==> src/rtl/mext_pkg.sv <==
// rtl/mext_pkg.sv - shared M-extension constants for mul32/div32 decode
package mext_pkg;

  localparam int XLEN  = 32;
  localparam int CNT_W = 6;

  typedef enum logic [1:0] {
    MUL_LO = 2'b00,
    MULH   = 2'b01,
    MULHSU = 2'b10,
    MULHU  = 2'b11
  } mul_op_e;

  typedef enum logic [1:0] {
    ST_IDLE = 2'd0,
    ST_CALC = 2'd1,
    ST_DONE = 2'd2
  } mul_state_e;

  localparam logic [CNT_W-1:0] ITERS = CNT_W'(XLEN);

endpackage

==> src/rtl/neg64.sv <==
// rtl/neg64.sv - conditional two's-complement negate, 64-bit by default
module neg64 #(
  parameter int W = 64
) (
  input  logic [W-1:0] x_i,
  input  logic         neg_i,
  output logic [W-1:0] y_o
);

  assign y_o = neg_i ? (~x_i + W'(1)) : x_i;

endmodule

==> src/rtl/mul32.sv <==
// rtl/mul32.sv - sequential radix-2 shift-add 32x32 multiplier (MUL/MULH/MULHSU/MULHU)
module mul32
  import mext_pkg::*;
(
  input  logic        clk_i,
  input  logic        rst_i,
  input  logic [31:0] a_i,
  input  logic [31:0] b_i,
  input  logic [1:0]  op_i,
  input  logic        valid_i,
  output logic [31:0] result_o,
  output logic [63:0] product_o,
  output logic        ready_o
);

  mul_state_e        state_q, state_d;
  logic [CNT_W-1:0]  count_q, count_d;
  logic [63:0]       acc_q, acc_d;
  logic [63:0]       mcand_q, mcand_d;
  logic [31:0]       mplier_q, mplier_d;
  logic              sign_a_q, sign_a_d;
  logic              sign_b_q, sign_b_d;
  mul_op_e           op_q, op_d;
  logic [31:0]       result_q, result_d;
  logic [63:0]       product_q, product_d;
  logic              ready_q, ready_d;

  logic              sign_a_in, sign_b_in;
  logic [31:0]       mag_a, mag_b;
  logic [63:0]       fixed;

  assign sign_a_in = a_i[31] & ((op_i == MULH) | (op_i == MULHSU));
  assign sign_b_in = b_i[31] & (op_i == MULH);

  // 0x80000000 negates to itself, which is exactly its unsigned magnitude.
  neg64 #(.W(32)) u_neg_a (.x_i(a_i), .neg_i(sign_a_in), .y_o(mag_a));
  neg64 #(.W(32)) u_neg_b (.x_i(b_i), .neg_i(sign_b_in), .y_o(mag_b));
  neg64 #(.W(64)) u_fix   (.x_i(acc_q), .neg_i(sign_a_q ^ sign_b_q), .y_o(fixed));

  always_ff @(posedge clk_i or posedge rst_i) begin
    if (rst_i) begin
      state_q   <= ST_IDLE;
      count_q   <= '0;
      acc_q     <= '0;
      mcand_q   <= '0;
      mplier_q  <= '0;
      sign_a_q  <= 1'b0;
      sign_b_q  <= 1'b0;
      op_q      <= MUL_LO;
      result_q  <= '0;
      product_q <= '0;
      ready_q   <= 1'b0;
    end else begin
      state_q   <= state_d;
      count_q   <= count_d;
      acc_q     <= acc_d;
      mcand_q   <= mcand_d;
      mplier_q  <= mplier_d;
      sign_a_q  <= sign_a_d;
      sign_b_q  <= sign_b_d;
      op_q      <= op_d;
      result_q  <= result_d;
      product_q <= product_d;
      ready_q   <= ready_d;
    end
  end

  always_comb begin
    state_d   = state_q;
    count_d   = count_q;
    acc_d     = acc_q;
    mcand_d   = mcand_q;
    mplier_d  = mplier_q;
    sign_a_d  = sign_a_q;
    sign_b_d  = sign_b_q;
    op_d      = op_q;
    result_d  = result_q;
    product_d = product_q;
    ready_d   = ready_q;

    if (!valid_i) begin
      state_d = ST_IDLE;
      ready_d = 1'b0;
    end else begin
      unique case (state_q)
        ST_IDLE: begin
          sign_a_d = sign_a_in;
          sign_b_d = sign_b_in;
          op_d     = mul_op_e'(op_i);
          mcand_d  = {32'b0, mag_a};
          mplier_d = mag_b;
          acc_d    = '0;
          count_d  = '0;
          state_d  = ST_CALC;
        end
        ST_CALC: begin
          // One extra edge after the last iteration applies the sign fix.
          if (count_q == ITERS) begin
            product_d = fixed;
            result_d  = (op_q == MUL_LO) ? fixed[31:0] : fixed[63:32];
            ready_d   = 1'b1;
            state_d   = ST_DONE;
          end else begin
            if (mplier_q[0]) acc_d = acc_q + mcand_q;
            mcand_d  = mcand_q << 1;
            mplier_d = mplier_q >> 1;
            count_d  = count_q + CNT_W'(1);
          end
        end
        ST_DONE: ;
        default: state_d = ST_IDLE;
      endcase
    end
  end

  assign result_o  = result_q;
  assign product_o = product_q;
  assign ready_o   = ready_q;

endmodule

==> config.mk <==
export PLATFORM = ihp-sg13g2
export DESIGN_NAME = mul32
export DESIGN_NICKNAME = d
export VERILOG_FILES = /design/src/rtl/mext_pkg.sv /design/src/rtl/neg64.sv /design/src/rtl/mul32.sv
export SDC_FILE = /design/constraint.sdc
export NUM_CORES = 1
export LEC_CHECK = 0
export CAP_MARGIN = 25
export CORE_AREA = 22 22 201 381
export CTS_CLUSTER_DIAMETER = 120
export CTS_CLUSTER_SIZE = 8
export DETAILED_ROUTE_END_ITERATION = 7
export DIE_AREA = 0 0 223 403
export DONT_BUFFER_PORTS = 1
export GPL_TIMING_DRIVEN = 0
export PLACE_DENSITY_LB_ADDON = 0.3
export SKIP_LAST_GASP = 1
export SYNTH_ARGS = -nofsm -noshare
export SYNTH_HDL_FRONTEND = slang
export SYNTH_SLANG_ARGS = --single-unit
==> constraint.sdc <==
create_clock -name clk_i -period 5.1 [get_ports clk_i]
set_clock_uncertainty 0.15 [all_clocks]
set_input_delay 0 -clock clk_i [delete_from_list [all_inputs] [get_ports clk_i]]
set_output_delay 0 -clock clk_i [all_outputs]
set_load 0.01 [all_outputs]
==> run metrics, run 1 <==
Hold Path Class=primary input to flip-flop; Crit Path Max Fanout=8; wire length per cell=35.4 um; Reg2Reg Setup Slack=0.57 ns; Detailed Route Iter0 Violations=1,564; f_max=221 MHz; Final Cycle Share=0.888; Final min period=4.53 ns; share of cells above drive strength 1=0.0273; slowest stage delay, CP=0.37 ns; initial cell density of the core=0.496; Syn Nets=2,251; grt ovf=0; first-pass GRT wire length=128,000 um; Worst-Skew Late Latency=0.27 ns; Synth area leader=dfrbpq_1; register area share after synthesis=0.419; max-fanout violation count=0; clock buffer count from CTS=43; synth-to-layout area growth=15.9%; Yosys reg bits=269; reg-to-reg startpoint=acc_q[0]$_DFFE_PP0P_; IO Pins=166; H-tree levels=3; DP Cell Count=2,342; Worst Path Required=5.09 ns; PortBufs=0; YS warnings=1; Post-Syn Instances=2,182; Primary FF master, synth=dfrbpq_1; vias in the first global route=15,904; Cell Rows=94; chip width=223 um; tap cells=0; CP cell instances=buf_8 > buf_1 > nor4_2 > nand4_1 > nor4_2 > nand4_1 > nor4_2 > nand4_1 > nor4_2 > nand4_1 > buf_4 > nand3b_1 > or4_1 > buf_4 > nor3_2 > nand2_2 > nor3_2 > nor2_1 > xnor2_1 > mux2_1 > o21ai_1; initial antenna violation count=0; All-Layer GR Usage=0.130; core footprint=0.0634 mm^2; commonest non-fill, non-tap cell in the layout=buf_1; Slew HR=0.819; status=completed; ranking of synthesized cells by area=dfrbpq_1 (42%), o21ai_1 (7.0%), xnor2_1 (6.4%); Hold Crit Start=a_i[29]; reg2reg end=result_o[28]$_DFFE_PP0P_; sequential standard cell area=0.0132 mm^2; Power Dens Cells=186 mW/mm^2; pin count of the biggest net entering global routing=9; # setup viols final=0; Synth cell types=32; critical path endpoint category=flip-flop; Buf/Inv on CP=4; CP Data Arrival Time=4.52 ns; Root Buffer=buf_16; # Max-Cap Violations=0; CTS clock-pin slew for the worst setup and hold paths=0.03 ns; Mapped Area=0.0314 mm^2; most frequent cells in the layout=buf_1 (414), dfrbpq_1 (269), o21ai_1 (241); Pleak=1.91 uW; DRT Pass-1 Iters=5; die area=0.0899 mm^2; post-route ant nets=0; Fillers=3,394; RSZ-0062 raised after global routing=no; via count=17,317; Hold Fails Final Rpt=0; total clock sinks=269; CTS tree=built; Chip Height=403 um; post-synth top area share=0.419; Hold Path End=mcand_q[30]$_DFFE_PP0P_; CP Launch Type=flip-flop; drc violations=0; Final #Nets=2,554; syn avg cell area=14.4 um^2; GR Layer Usage Metal4=0.0306; fin area=0.0365 mm^2; worst hold stages=5; CP max stage cell=nand4_1; Resize count post-CTS=0; Sum Neg Setup Slack=0 ns; GP Congestion=0.537; Post-Layout Cell Count=2,490; final core utilization=0.575; total power draw=6790 uW; R2R depth=21; count of final max-slew check failures=0; Worst VDD drop=6540 uV; area of the multi-input gates=0.0153 mm^2; critical path's top delay family=simple AND/OR/NAND/NOR gates; Metal2 Resource Use GR=0.350; overall routed net length=88,100 um; CP Class=flip-flop to flip-flop; HPWL after detailed placement=70,800 um; worst slew pin tran=0.455 ns; Post-DP Area=0.0326 mm^2; GRT busiest layer=Metal2; Avg Vias per Cell=6.95; Clock Path Buffers=3; n_diodes=0; grt Metal3 use=0.162
==> metal layers <==
| metal | vias to the layer above | part of all wire | routed length, um |
|---|---|---|---|
| Metal2 | 8123 | 0.50 | 44100 |
| Metal4 | 11 | 0.13 | 11500 |
| Metal3 | 1030 | 0.37 | 32400 |
| Metal5 | - | 0.00039 | 34 |
| Metal1 | 8153 | - | - |
==> cell usage after synthesis, types with 9 or more instances <==
cell and number:
nand4_1 18, o21ai_1 241, and2_1 31, inv_1 186, xor2_1 71, mux2_1 28, a22oi_1 74, nand3_1 31
and4_1 9, nor2_1 145, or3_1 25, dfrbpq_1 269, xnor2_1 138, a221oi_1 72, nand3b_1 12, nor3_1 36
nand2_1 220, or2_1 29, buf_1 254, a21o_1 95, nor4_1 17, nand2b_1 20, a21oi_1 124
==> what timing repair did <==
item,in CTS,in global routing
hold buffers,98,0
hold endpoints to repair,69,0
setup buffers,0,0
==> report_power, final <==
group / internal (uW) / total (uW) / switching (uW)
Combinational: 562 / 1550 / 984
Clock: 1410 / 2100 / 688
Sequential: 3100 / 3140 / 38.7
==> final cells by class <==
type / instances / area share
Multi-Input combinational cell: 1464 / 0.419
Sequential cell: 269 / 0.361
Timing Repair Buffer: 258 / 0.0757
Clock buffer: 50 / 0.0616
Buffer: 263 / 0.0544
Inverter: 186 / 0.0278
==> through the flow <==
| stage | hold WS, ns | setup slack (ns) |
|---|---|---|
| 2_1_floorplan | -0.0512 | 0.200 |
| 3_3_place_gp | -0.0383 | -1.79 |
| 3_5_place_dp | -0.0401 | 0.694 |
| 4_1_cts | 0.00264 | 0.669 |
| 5_1_grt | 0.0299 | 0.228 |
| 6_report | 0.0342 | 0.572 |
==> cell families after synthesis <==
logic type / share of synthesized area
simple gates: 0.171
buf+inv: 0.0953
compound gates: 0.202
xor+xnor: 0.0965
mux: 0.0162
flops: 0.419
==> state kept, by name, indices dropped and copies added (netlist names) <==
signal and cells:
product_o 64, sign_a_q 1, mcand_q 64, acc_q 64
mplier_q 32, op_q 2, ready_o 1, count_q 6
result_o 32, state_q 2, sign_b_q 1
==> worst reg2reg max path: cells and delay by family (launching register included) <==
kind	cells	stage delay [ns]
AO/OA/AOI/OAI	1	0.08
XOR/XNOR	1	0.18
buffers and inverters	4	0.52
flip-flops	1	0.18
multiplexers	1	0.17
AND/OR/NAND/NOR	14	3.10
==> worst max path at each step <==
stage                               from                        end  slack, ns  depth (start not counted)
floorplan                          rst_i       acc_q[0]$_DFFE_PP0P_       0.20                          1
global placement                   rst_i  product_o[18]$_DFFE_PP0P_      -1.79                          1
detailed placement  acc_q[0]$_DFFE_PP0P_   result_o[31]$_DFFE_PP0P_       0.69                         20
CTS                 acc_q[0]$_DFFE_PP0P_   result_o[31]$_DFFE_PP0P_       0.67                         20
global route        acc_q[0]$_DFFE_PP0P_   result_o[31]$_DFFE_PP0P_       0.23                         20
finish              acc_q[0]$_DFFE_PP0P_   result_o[28]$_DFFE_PP0P_       0.57                         21
(Power assumes the default switching activity.)
==> run 2: changes to the inputs <==
--- a/config.mk
+++ b/config.mk
@@ -6,14 +6,15 @@
 export NUM_CORES = 1
 export LEC_CHECK = 0
 export CAP_MARGIN = 25
-export CORE_AREA = 22 22 201 381
+export CORE_AREA = 22 22 193 365
 export CTS_CLUSTER_DIAMETER = 120
 export CTS_CLUSTER_SIZE = 8
 export DETAILED_ROUTE_END_ITERATION = 7
-export DIE_AREA = 0 0 223 403
+export DIE_AREA = 0 0 215 387
 export DONT_BUFFER_PORTS = 1
 export GPL_TIMING_DRIVEN = 0
 export PLACE_DENSITY_LB_ADDON = 0.3
+export SETUP_SLACK_MARGIN = 0.2
 export SKIP_LAST_GASP = 1
 export SYNTH_ARGS = -nofsm -noshare
 export SYNTH_HDL_FRONTEND = slang
==> run 2 against run 1 <==
Worst hold slack improved by 0.0031 ns. Combinational power about the same. Via count increased by 0.27%. Core utilization increased by 5.1 points. Critical path depth unchanged. First-iteration DRC count increased by 16%. Clock-buffer cell count unchanged. Fmax increased by 1.1%. Global-route usage increased by 0.66 points. Largest power group unchanged.
==> run metrics, run 2 (synthesized netlist as in run 1, its figures left out) <==
Worst VDD drop=4330 uV (-34%); final core utilization=0.625 (+0.0508); CP cell instances=buf_8 > buf_1 > nor4_2 > nand4_1 > nor4_2 > nand4_1 > nor4_2 > nand4_1 > nor4_2 > nand4_1 > buf_4 > nand3b_1 > or4_1 > buf_4 > nor3_2 > nand2_2 > nor3_2 > nor2_1 > xnor2_1 > mux2_1 > o21ai_1; worst slew pin tran=0.512 ns (+0.0568 ns); Chip Height=387 um (-4.0%); PortBufs=0 (unchanged); H-tree levels=3 (unchanged); CP Class=flip-flop to flip-flop; minimum hold slack=0.0373 ns (+0.00308 ns); Crit Path Max Fanout=8 (unchanged); Crit. path cell count=21 (unchanged); Avg Vias per Cell=6.99 (+0.51%); Final Cycle Share=0.878 (-0.0101); RSZ-0062 raised after global routing=no; Fillers=2,939 (-13%); area of the multi-input gates=0.0153 mm^2 (unchanged); All-Layer GR Usage=0.136 (+0.00656); synth-to-layout area growth=15.6%; Worst-Skew Late Latency=0.27 ns (about the same); CP Launch Type=flip-flop; CTS clock-pin slew for the worst setup and hold paths=0.02 ns (about the same); initial antenna violation count=0 (unchanged); Resize count post-CTS=0 (unchanged); CP max stage cell=nand4_1; DRT Pass-1 Iters=5 (unchanged); max-fanout violation count=0 (unchanged); reg2reg end=result_o[28]$_DFFE_PP0P_; sequential standard cell area=0.0132 mm^2 (unchanged); Post-Layout Cell Count=2,484 (-0.24%); CP Data Arrival Time=4.46 ns (-0.06 ns); worst slack, placed=0.690 ns (-0.00388 ns); # setup viols final=0 (unchanged); Buf/Inv on CP=4 (unchanged); CTS tree=built; grt ovf=0 (unchanged); Clock Path Buffers=3 (unchanged); tap cells=0 (unchanged); die area=0.0832 mm^2 (-7.4%); Power Dens Cells=186 mW/mm^2 (+0.11%); f_max=223 MHz (+1.1%); chip width=215 um (-3.6%); vias in the first global route=16,069 (+1.0%); pin count of the biggest net entering global routing=11 (+2); DP Cell Count=2,341 (-0.043%); core footprint=0.0581 mm^2 (-8.4%); total clock sinks=269 (unchanged); status=completed; IO Pins=166 (unchanged); clock buffer count from CTS=43 (unchanged); post-route ant nets=0 (unchanged); initial cell density of the core=0.541 (+0.0453); Sum Neg Setup Slack=0 ns (unchanged); critical path endpoint category=flip-flop; Final min period=4.48 ns (-0.0513 ns); R2R depth=21 (unchanged); critical path's top delay family=simple AND/OR/NAND/NOR gates; Pleak=1.60 uW (-16%); HPWL after detailed placement=68,200 um (-3.6%); CP startpoint=acc_q[1]$_DFFE_PP0P_; wire length per cell=34.4 um (-2.6%); Root Buffer=buf_16; GP Congestion=0.521 (-2.9%); commonest non-fill, non-tap cell in the layout=buf_1; reg-to-reg startpoint=acc_q[1]$_DFFE_PP0P_; slowest stage delay, CP=0.33 ns (-0.04 ns); via count=17,364 (+0.27%); share of cells above drive strength 1=0.0274 (+0.0000660); Final #Nets=2,548 (-0.23%); first-pass GRT wire length=126,000 um (-2.0%); count of final max-slew check failures=0 (unchanged); Detailed Route Iter0 Violations=1,822 (+16%); overall routed net length=85,600 um (-2.8%); n_diodes=0 (unchanged); Hold Path Class=primary input to flip-flop; Cell Rows=90 (-4.3%); Hold Fails Final Rpt=0 (unchanged); most frequent cells in the layout=buf_1 (414), dfrbpq_1 (269), o21ai_1 (241); # Max-Cap Violations=0 (unchanged); crit path to=result_o[28]$_DFFE_PP0P_; Slew HR=0.796 (-0.0226); drc violations=0 (unchanged); Reg2Reg Setup Slack=0.62 ns (+0.05 ns); final worst-path setup slack=0.623 ns (+0.0513 ns); Worst Path Required=5.09 ns (about the same)
run 2: repair_timing:
action | 4_1_cts | 5_1_grt
hold buffers | 92 | 0
endpoints found under the hold margin | 69 | 0
setup buffers | 0 | 0
run 2: through the flow:
step	total power, uW	area, um^2
finish	6780	36400
global route	6990	36400
CTS	6740	36400
detailed placement	4610	32600
global placement	4560	31400
floorplan	4190	31400
run 2: where the power goes:
group          internal (uW)  switching (uW)
Clock                   1410             687
Combinational            557             982
Sequential              3100            37.4
Total                   5070            1710
run 2: how the worst min path moves through the flow:
stage                               end  cells past startpoint    start  slack (ns)
2_1_floorplan  mplier_q[31]$_DFFE_PP0P_                      2  b_i[31]       -0.05
5_1_grt         mcand_q[30]$_DFFE_PP0P_                      5  a_i[29]        0.03
6_report        mcand_q[30]$_DFFE_PP0P_                      5  a_i[29]        0.04
4_1_cts        mplier_q[29]$_DFFE_PP0P_                      6  b_i[26]      0.0006
3_3_place_gp   mplier_q[31]$_DFFE_PP0P_                      2  b_i[31]       -0.04
3_5_place_dp   mplier_q[31]$_DFFE_PP0P_                      2  b_i[31]       -0.04
run 2: final cells by class:
type | instances | share of cell area
Timing Repair Buffer | 252 | 0.0733
Clock buffer | 50 | 0.0618
Inverter | 186 | 0.0278
Multi-Input combinational cell | 1464 | 0.420
Sequential cell | 269 | 0.362
Buffer | 263 | 0.0546
run 2: metal layers:
| metal | global-route usage | routed length, um | part of all wire | vias up |
|---|---|---|---|---|
| Metal5 | 0 | 2 | 0.000023 | - |
| Metal2 | 0.367 | 42500 | 0.50 | 8066 |
| Metal4 | 0.0355 | 12200 | 0.14 | 4 |
| Metal3 | 0.169 | 30900 | 0.36 | 1159 |
| Metal1 | - | - | - | 8135 |
run 2: worst register-to-register path, stage delays in order, from the launching register on:
cell and delay [ns]:
dfrbpq_1 0.18, buf_8 0.08, buf_1 0.19, nor4_2 0.25
nand4_1 0.33, nor4_2 0.31, nand4_1 0.30, nor4_2 0.23
nand4_1 0.31, nor4_2 0.29, nand4_1 0.22, buf_4 0.13
nand3b_1 0.21, or4_1 0.22, buf_4 0.09, nor3_2 0.16
nand2_2 0.12, nor3_2 0.09, nor2_1 0.05, xnor2_1 0.19
mux2_1 0.17, o21ai_1 0.08
==> run 3: changes to the inputs <==
--- a/config.mk
+++ b/config.mk
@@ -6,14 +6,14 @@
 export NUM_CORES = 1
 export LEC_CHECK = 0
 export CAP_MARGIN = 25
-export CORE_AREA = 22 22 193 365
+export CORE_AREA = 22 22 300 234
 export CTS_CLUSTER_DIAMETER = 120
 export CTS_CLUSTER_SIZE = 8
 export DETAILED_ROUTE_END_ITERATION = 7
-export DIE_AREA = 0 0 215 387
+export DIE_AREA = 0 0 322 256
 export DONT_BUFFER_PORTS = 1
 export GPL_TIMING_DRIVEN = 0
-export PLACE_DENSITY_LB_ADDON = 0.3
+export PLACE_DENSITY = 0.75
 export SETUP_SLACK_MARGIN = 0.2
 export SKIP_LAST_GASP = 1
 export SYNTH_ARGS = -nofsm -noshare
==> run 3 against run 2 <==
Core utilization increased by 0.62 points. Clock power about the same. Via count increased by 0.88%. Sequential power about the same. Clock-buffer cell count unchanged. Global-route usage about the same. Critical path type is now primary input to flip-flop. Critical endpoint is now mplier_q[29]$_DFFE_PP0P_. Largest power group unchanged.
==> run metrics, run 3 (synthesized netlist as in run 1, its figures left out) <==
most frequent cells in the layout=buf_1 (415), dfrbpq_1 (269), o21ai_1 (241); minimum hold slack=0.0769 ns (+0.0396 ns); CP Launch Type=primary input; Metal2 Resource Use GR=0.321 (-0.0450); n_diodes=0 (unchanged); Slew HR=0.826 (+0.0302); initial antenna violation count=0 (unchanged); All-Layer GR Usage=0.136 (+0.000144); Worst Path Required=5.11 ns (+0.02 ns); sequential standard cell area=0.0132 mm^2 (unchanged); max-fanout violation count=0 (unchanged); count of final max-slew check failures=0 (unchanged); f_max=240 MHz (+7.5%); CTS tree=built; CP Data Arrival Time=4.17 ns (-0.29 ns); final worst-path setup slack=0.936 ns (+0.313 ns); share of cells above drive strength 1=0.0273 (-0.0000988); Final min period=4.16 ns (-0.313 ns); # Max-Cap Violations=0 (unchanged); GP Congestion=0.525 (+0.73%); Pleak=1.58 uW (-1.2%); Worst VDD drop=6470 uV (+49%); GRT busiest layer=Metal2; HPWL after detailed placement=67,400 um (-1.1%); tap cells=0 (unchanged); worst slew pin tran=0.436 ns (-0.0757 ns); H-tree levels=3 (unchanged); area of the multi-input gates=0.0153 mm^2 (unchanged); status=completed; post-CTS setup buffer count=0 (unchanged); Crit Path Max Fanout=5 (-3); grt ovf=0 (unchanged); synth-to-layout area growth=16.1%; Hold Path Class=primary input to flip-flop; clock buffer count from CTS=43 (unchanged); initial cell density of the core=0.544 (+0.00331); Clock Path Buffers=3 (unchanged); total clock sinks=269 (unchanged); Fillers=2,855 (-2.9%); pin count of the biggest net entering global routing=9 (-2); # setup viols final=0 (unchanged); Power Dens Cells=187 mW/mm^2 (+0.41%); grt Metal3 use=0.221 (+0.0518); drc violations=0 (unchanged); post-route ant nets=0 (unchanged); GR Layer Usage Metal4=0.0128 (-0.0227); first-pass GRT wire length=130,000 um (+3.3%); Chip Height=256 um (-34%); core footprint=0.0578 mm^2 (-0.61%); worst slack, placed=1.08 ns (+0.390 ns); critical path endpoint category=flip-flop; CP Class=primary input to flip-flop; via count=17,517 (+0.88%); chip width=322 um (+50%); IO Pins=166 (unchanged); PortBufs=0 (unchanged); die area=0.0824 mm^2 (-0.93%); Final Cycle Share=0.816 (-0.0614); CTS clock-pin slew for the worst setup and hold paths=0.02 ns (about the same); Hold Fails Final Rpt=0 (unchanged); Worst-Skew Late Latency=0.27 ns (about the same); Detailed Route Iter0 Violations=1,566 (-14%); Resize count post-CTS=0 (unchanged); Cell Rows=55 (-39%); commonest non-fill, non-tap cell in the layout=buf_1; Reg2Reg Setup Slack=0.96 ns (+0.34 ns); Root Buffer=buf_16; overall routed net length=87,400 um (+2.2%); Final #Nets=2,557 (+0.35%); wire length per cell=35.1 um (+1.8%); Sum Neg Setup Slack=0 ns (unchanged); DRT Pass-1 Iters=5 (unchanged); Avg Vias per Cell=7.03 (+0.52%); vias in the first global route=16,866 (+5.0%); RSZ-0062 raised after global routing=no
run 3: cell types whose count changed in the layout (fill, tap and decap cells not counted):
cell           before  now
dlygate4sd3_1      92  100
buf_1             414  415
run 3: worst paths after layout:
kind / from / to / cells after the start
worst max register to register: acc_q[0]$_DFFE_PP0P_ / result_o[31]$_DFFE_PP0P_ / 19
max in group asynchronous: rst_i / product_o[42]$_DFFE_PP0P_ / 6
worst min-delay path: b_i[4] / mplier_q[8]$_DFFE_PP0P_ / 6
min in group asynchronous: rst_i / acc_q[36]$_DFFE_PP0P_ / 3
worst min register to register: mplier_q[6]$_DFFE_PP0P_ / mplier_q[6]$_DFFE_PP0P_ / 1
worst max-delay path: b_i[0] / mplier_q[29]$_DFFE_PP0P_ / 20
run 3: worst max-delay path: stages:
cell	delay (ns)
dlygate4sd3_1	0.38
buf_1	0.13
nor4_1	0.37
and4_1	0.27
nand2b_1	0.14
nor4_1	0.41
nand4_1	0.27
or3_1	0.18
buf_1	0.11
nor4_1	0.25
nor2b_1	0.21
nor2b_1	0.16
nand2b_1	0.11
nor3_1	0.19
nand2b_1	0.15
nand2_1	0.08
xor2_1	0.08
dlygate4sd3_1	0.41
a221oi_1	0.17
a21o_1	0.10
run 3: per-layer routing:
layer	share of wire	routed length [um]
Metal4	0.083	7280
Metal3	0.45	39300
Metal5	0.0077	676
Metal2	0.46	40200
run 3: per-stage QoR:
step | utilization | std cells | power (uW) | area (um^2)
final | 0.632 | 2493 | 6830 | 36500
after global placement | 0.544 | 2182 | 4550 | 31400
after detailed placement | 0.565 | 2343 | 4610 | 32600
after global routing | 0.632 | 2493 | 7020 | 36500
after CTS | 0.632 | 2493 | 6770 | 36500
after floorplan | - | 2182 | 4190 | 31400
run 3: cell type report:
cell class                 instances  share of cell area
timing repair buffer             261              0.0768
buffer                           263              0.0544
inverter                         186              0.0277
sequential                       269               0.361
multi-input combinational       1464               0.418
clock buffer                      50              0.0615
run 3: what timing repair did:
action / in CTS / in global routing
setup endpoints to repair: 0 / 0
hold buffers: 100 / 0
hold endpoints to repair: 68 / 0
run 3: where the power goes:
part | total (uW) | switching [uW] | internal [uW]
combinational | 1580 | 1020 | 562
clock | 2100 | 692 | 1410
sequential | 3140 | 39.7 | 3100
total | 6830 | 1750 | 5070
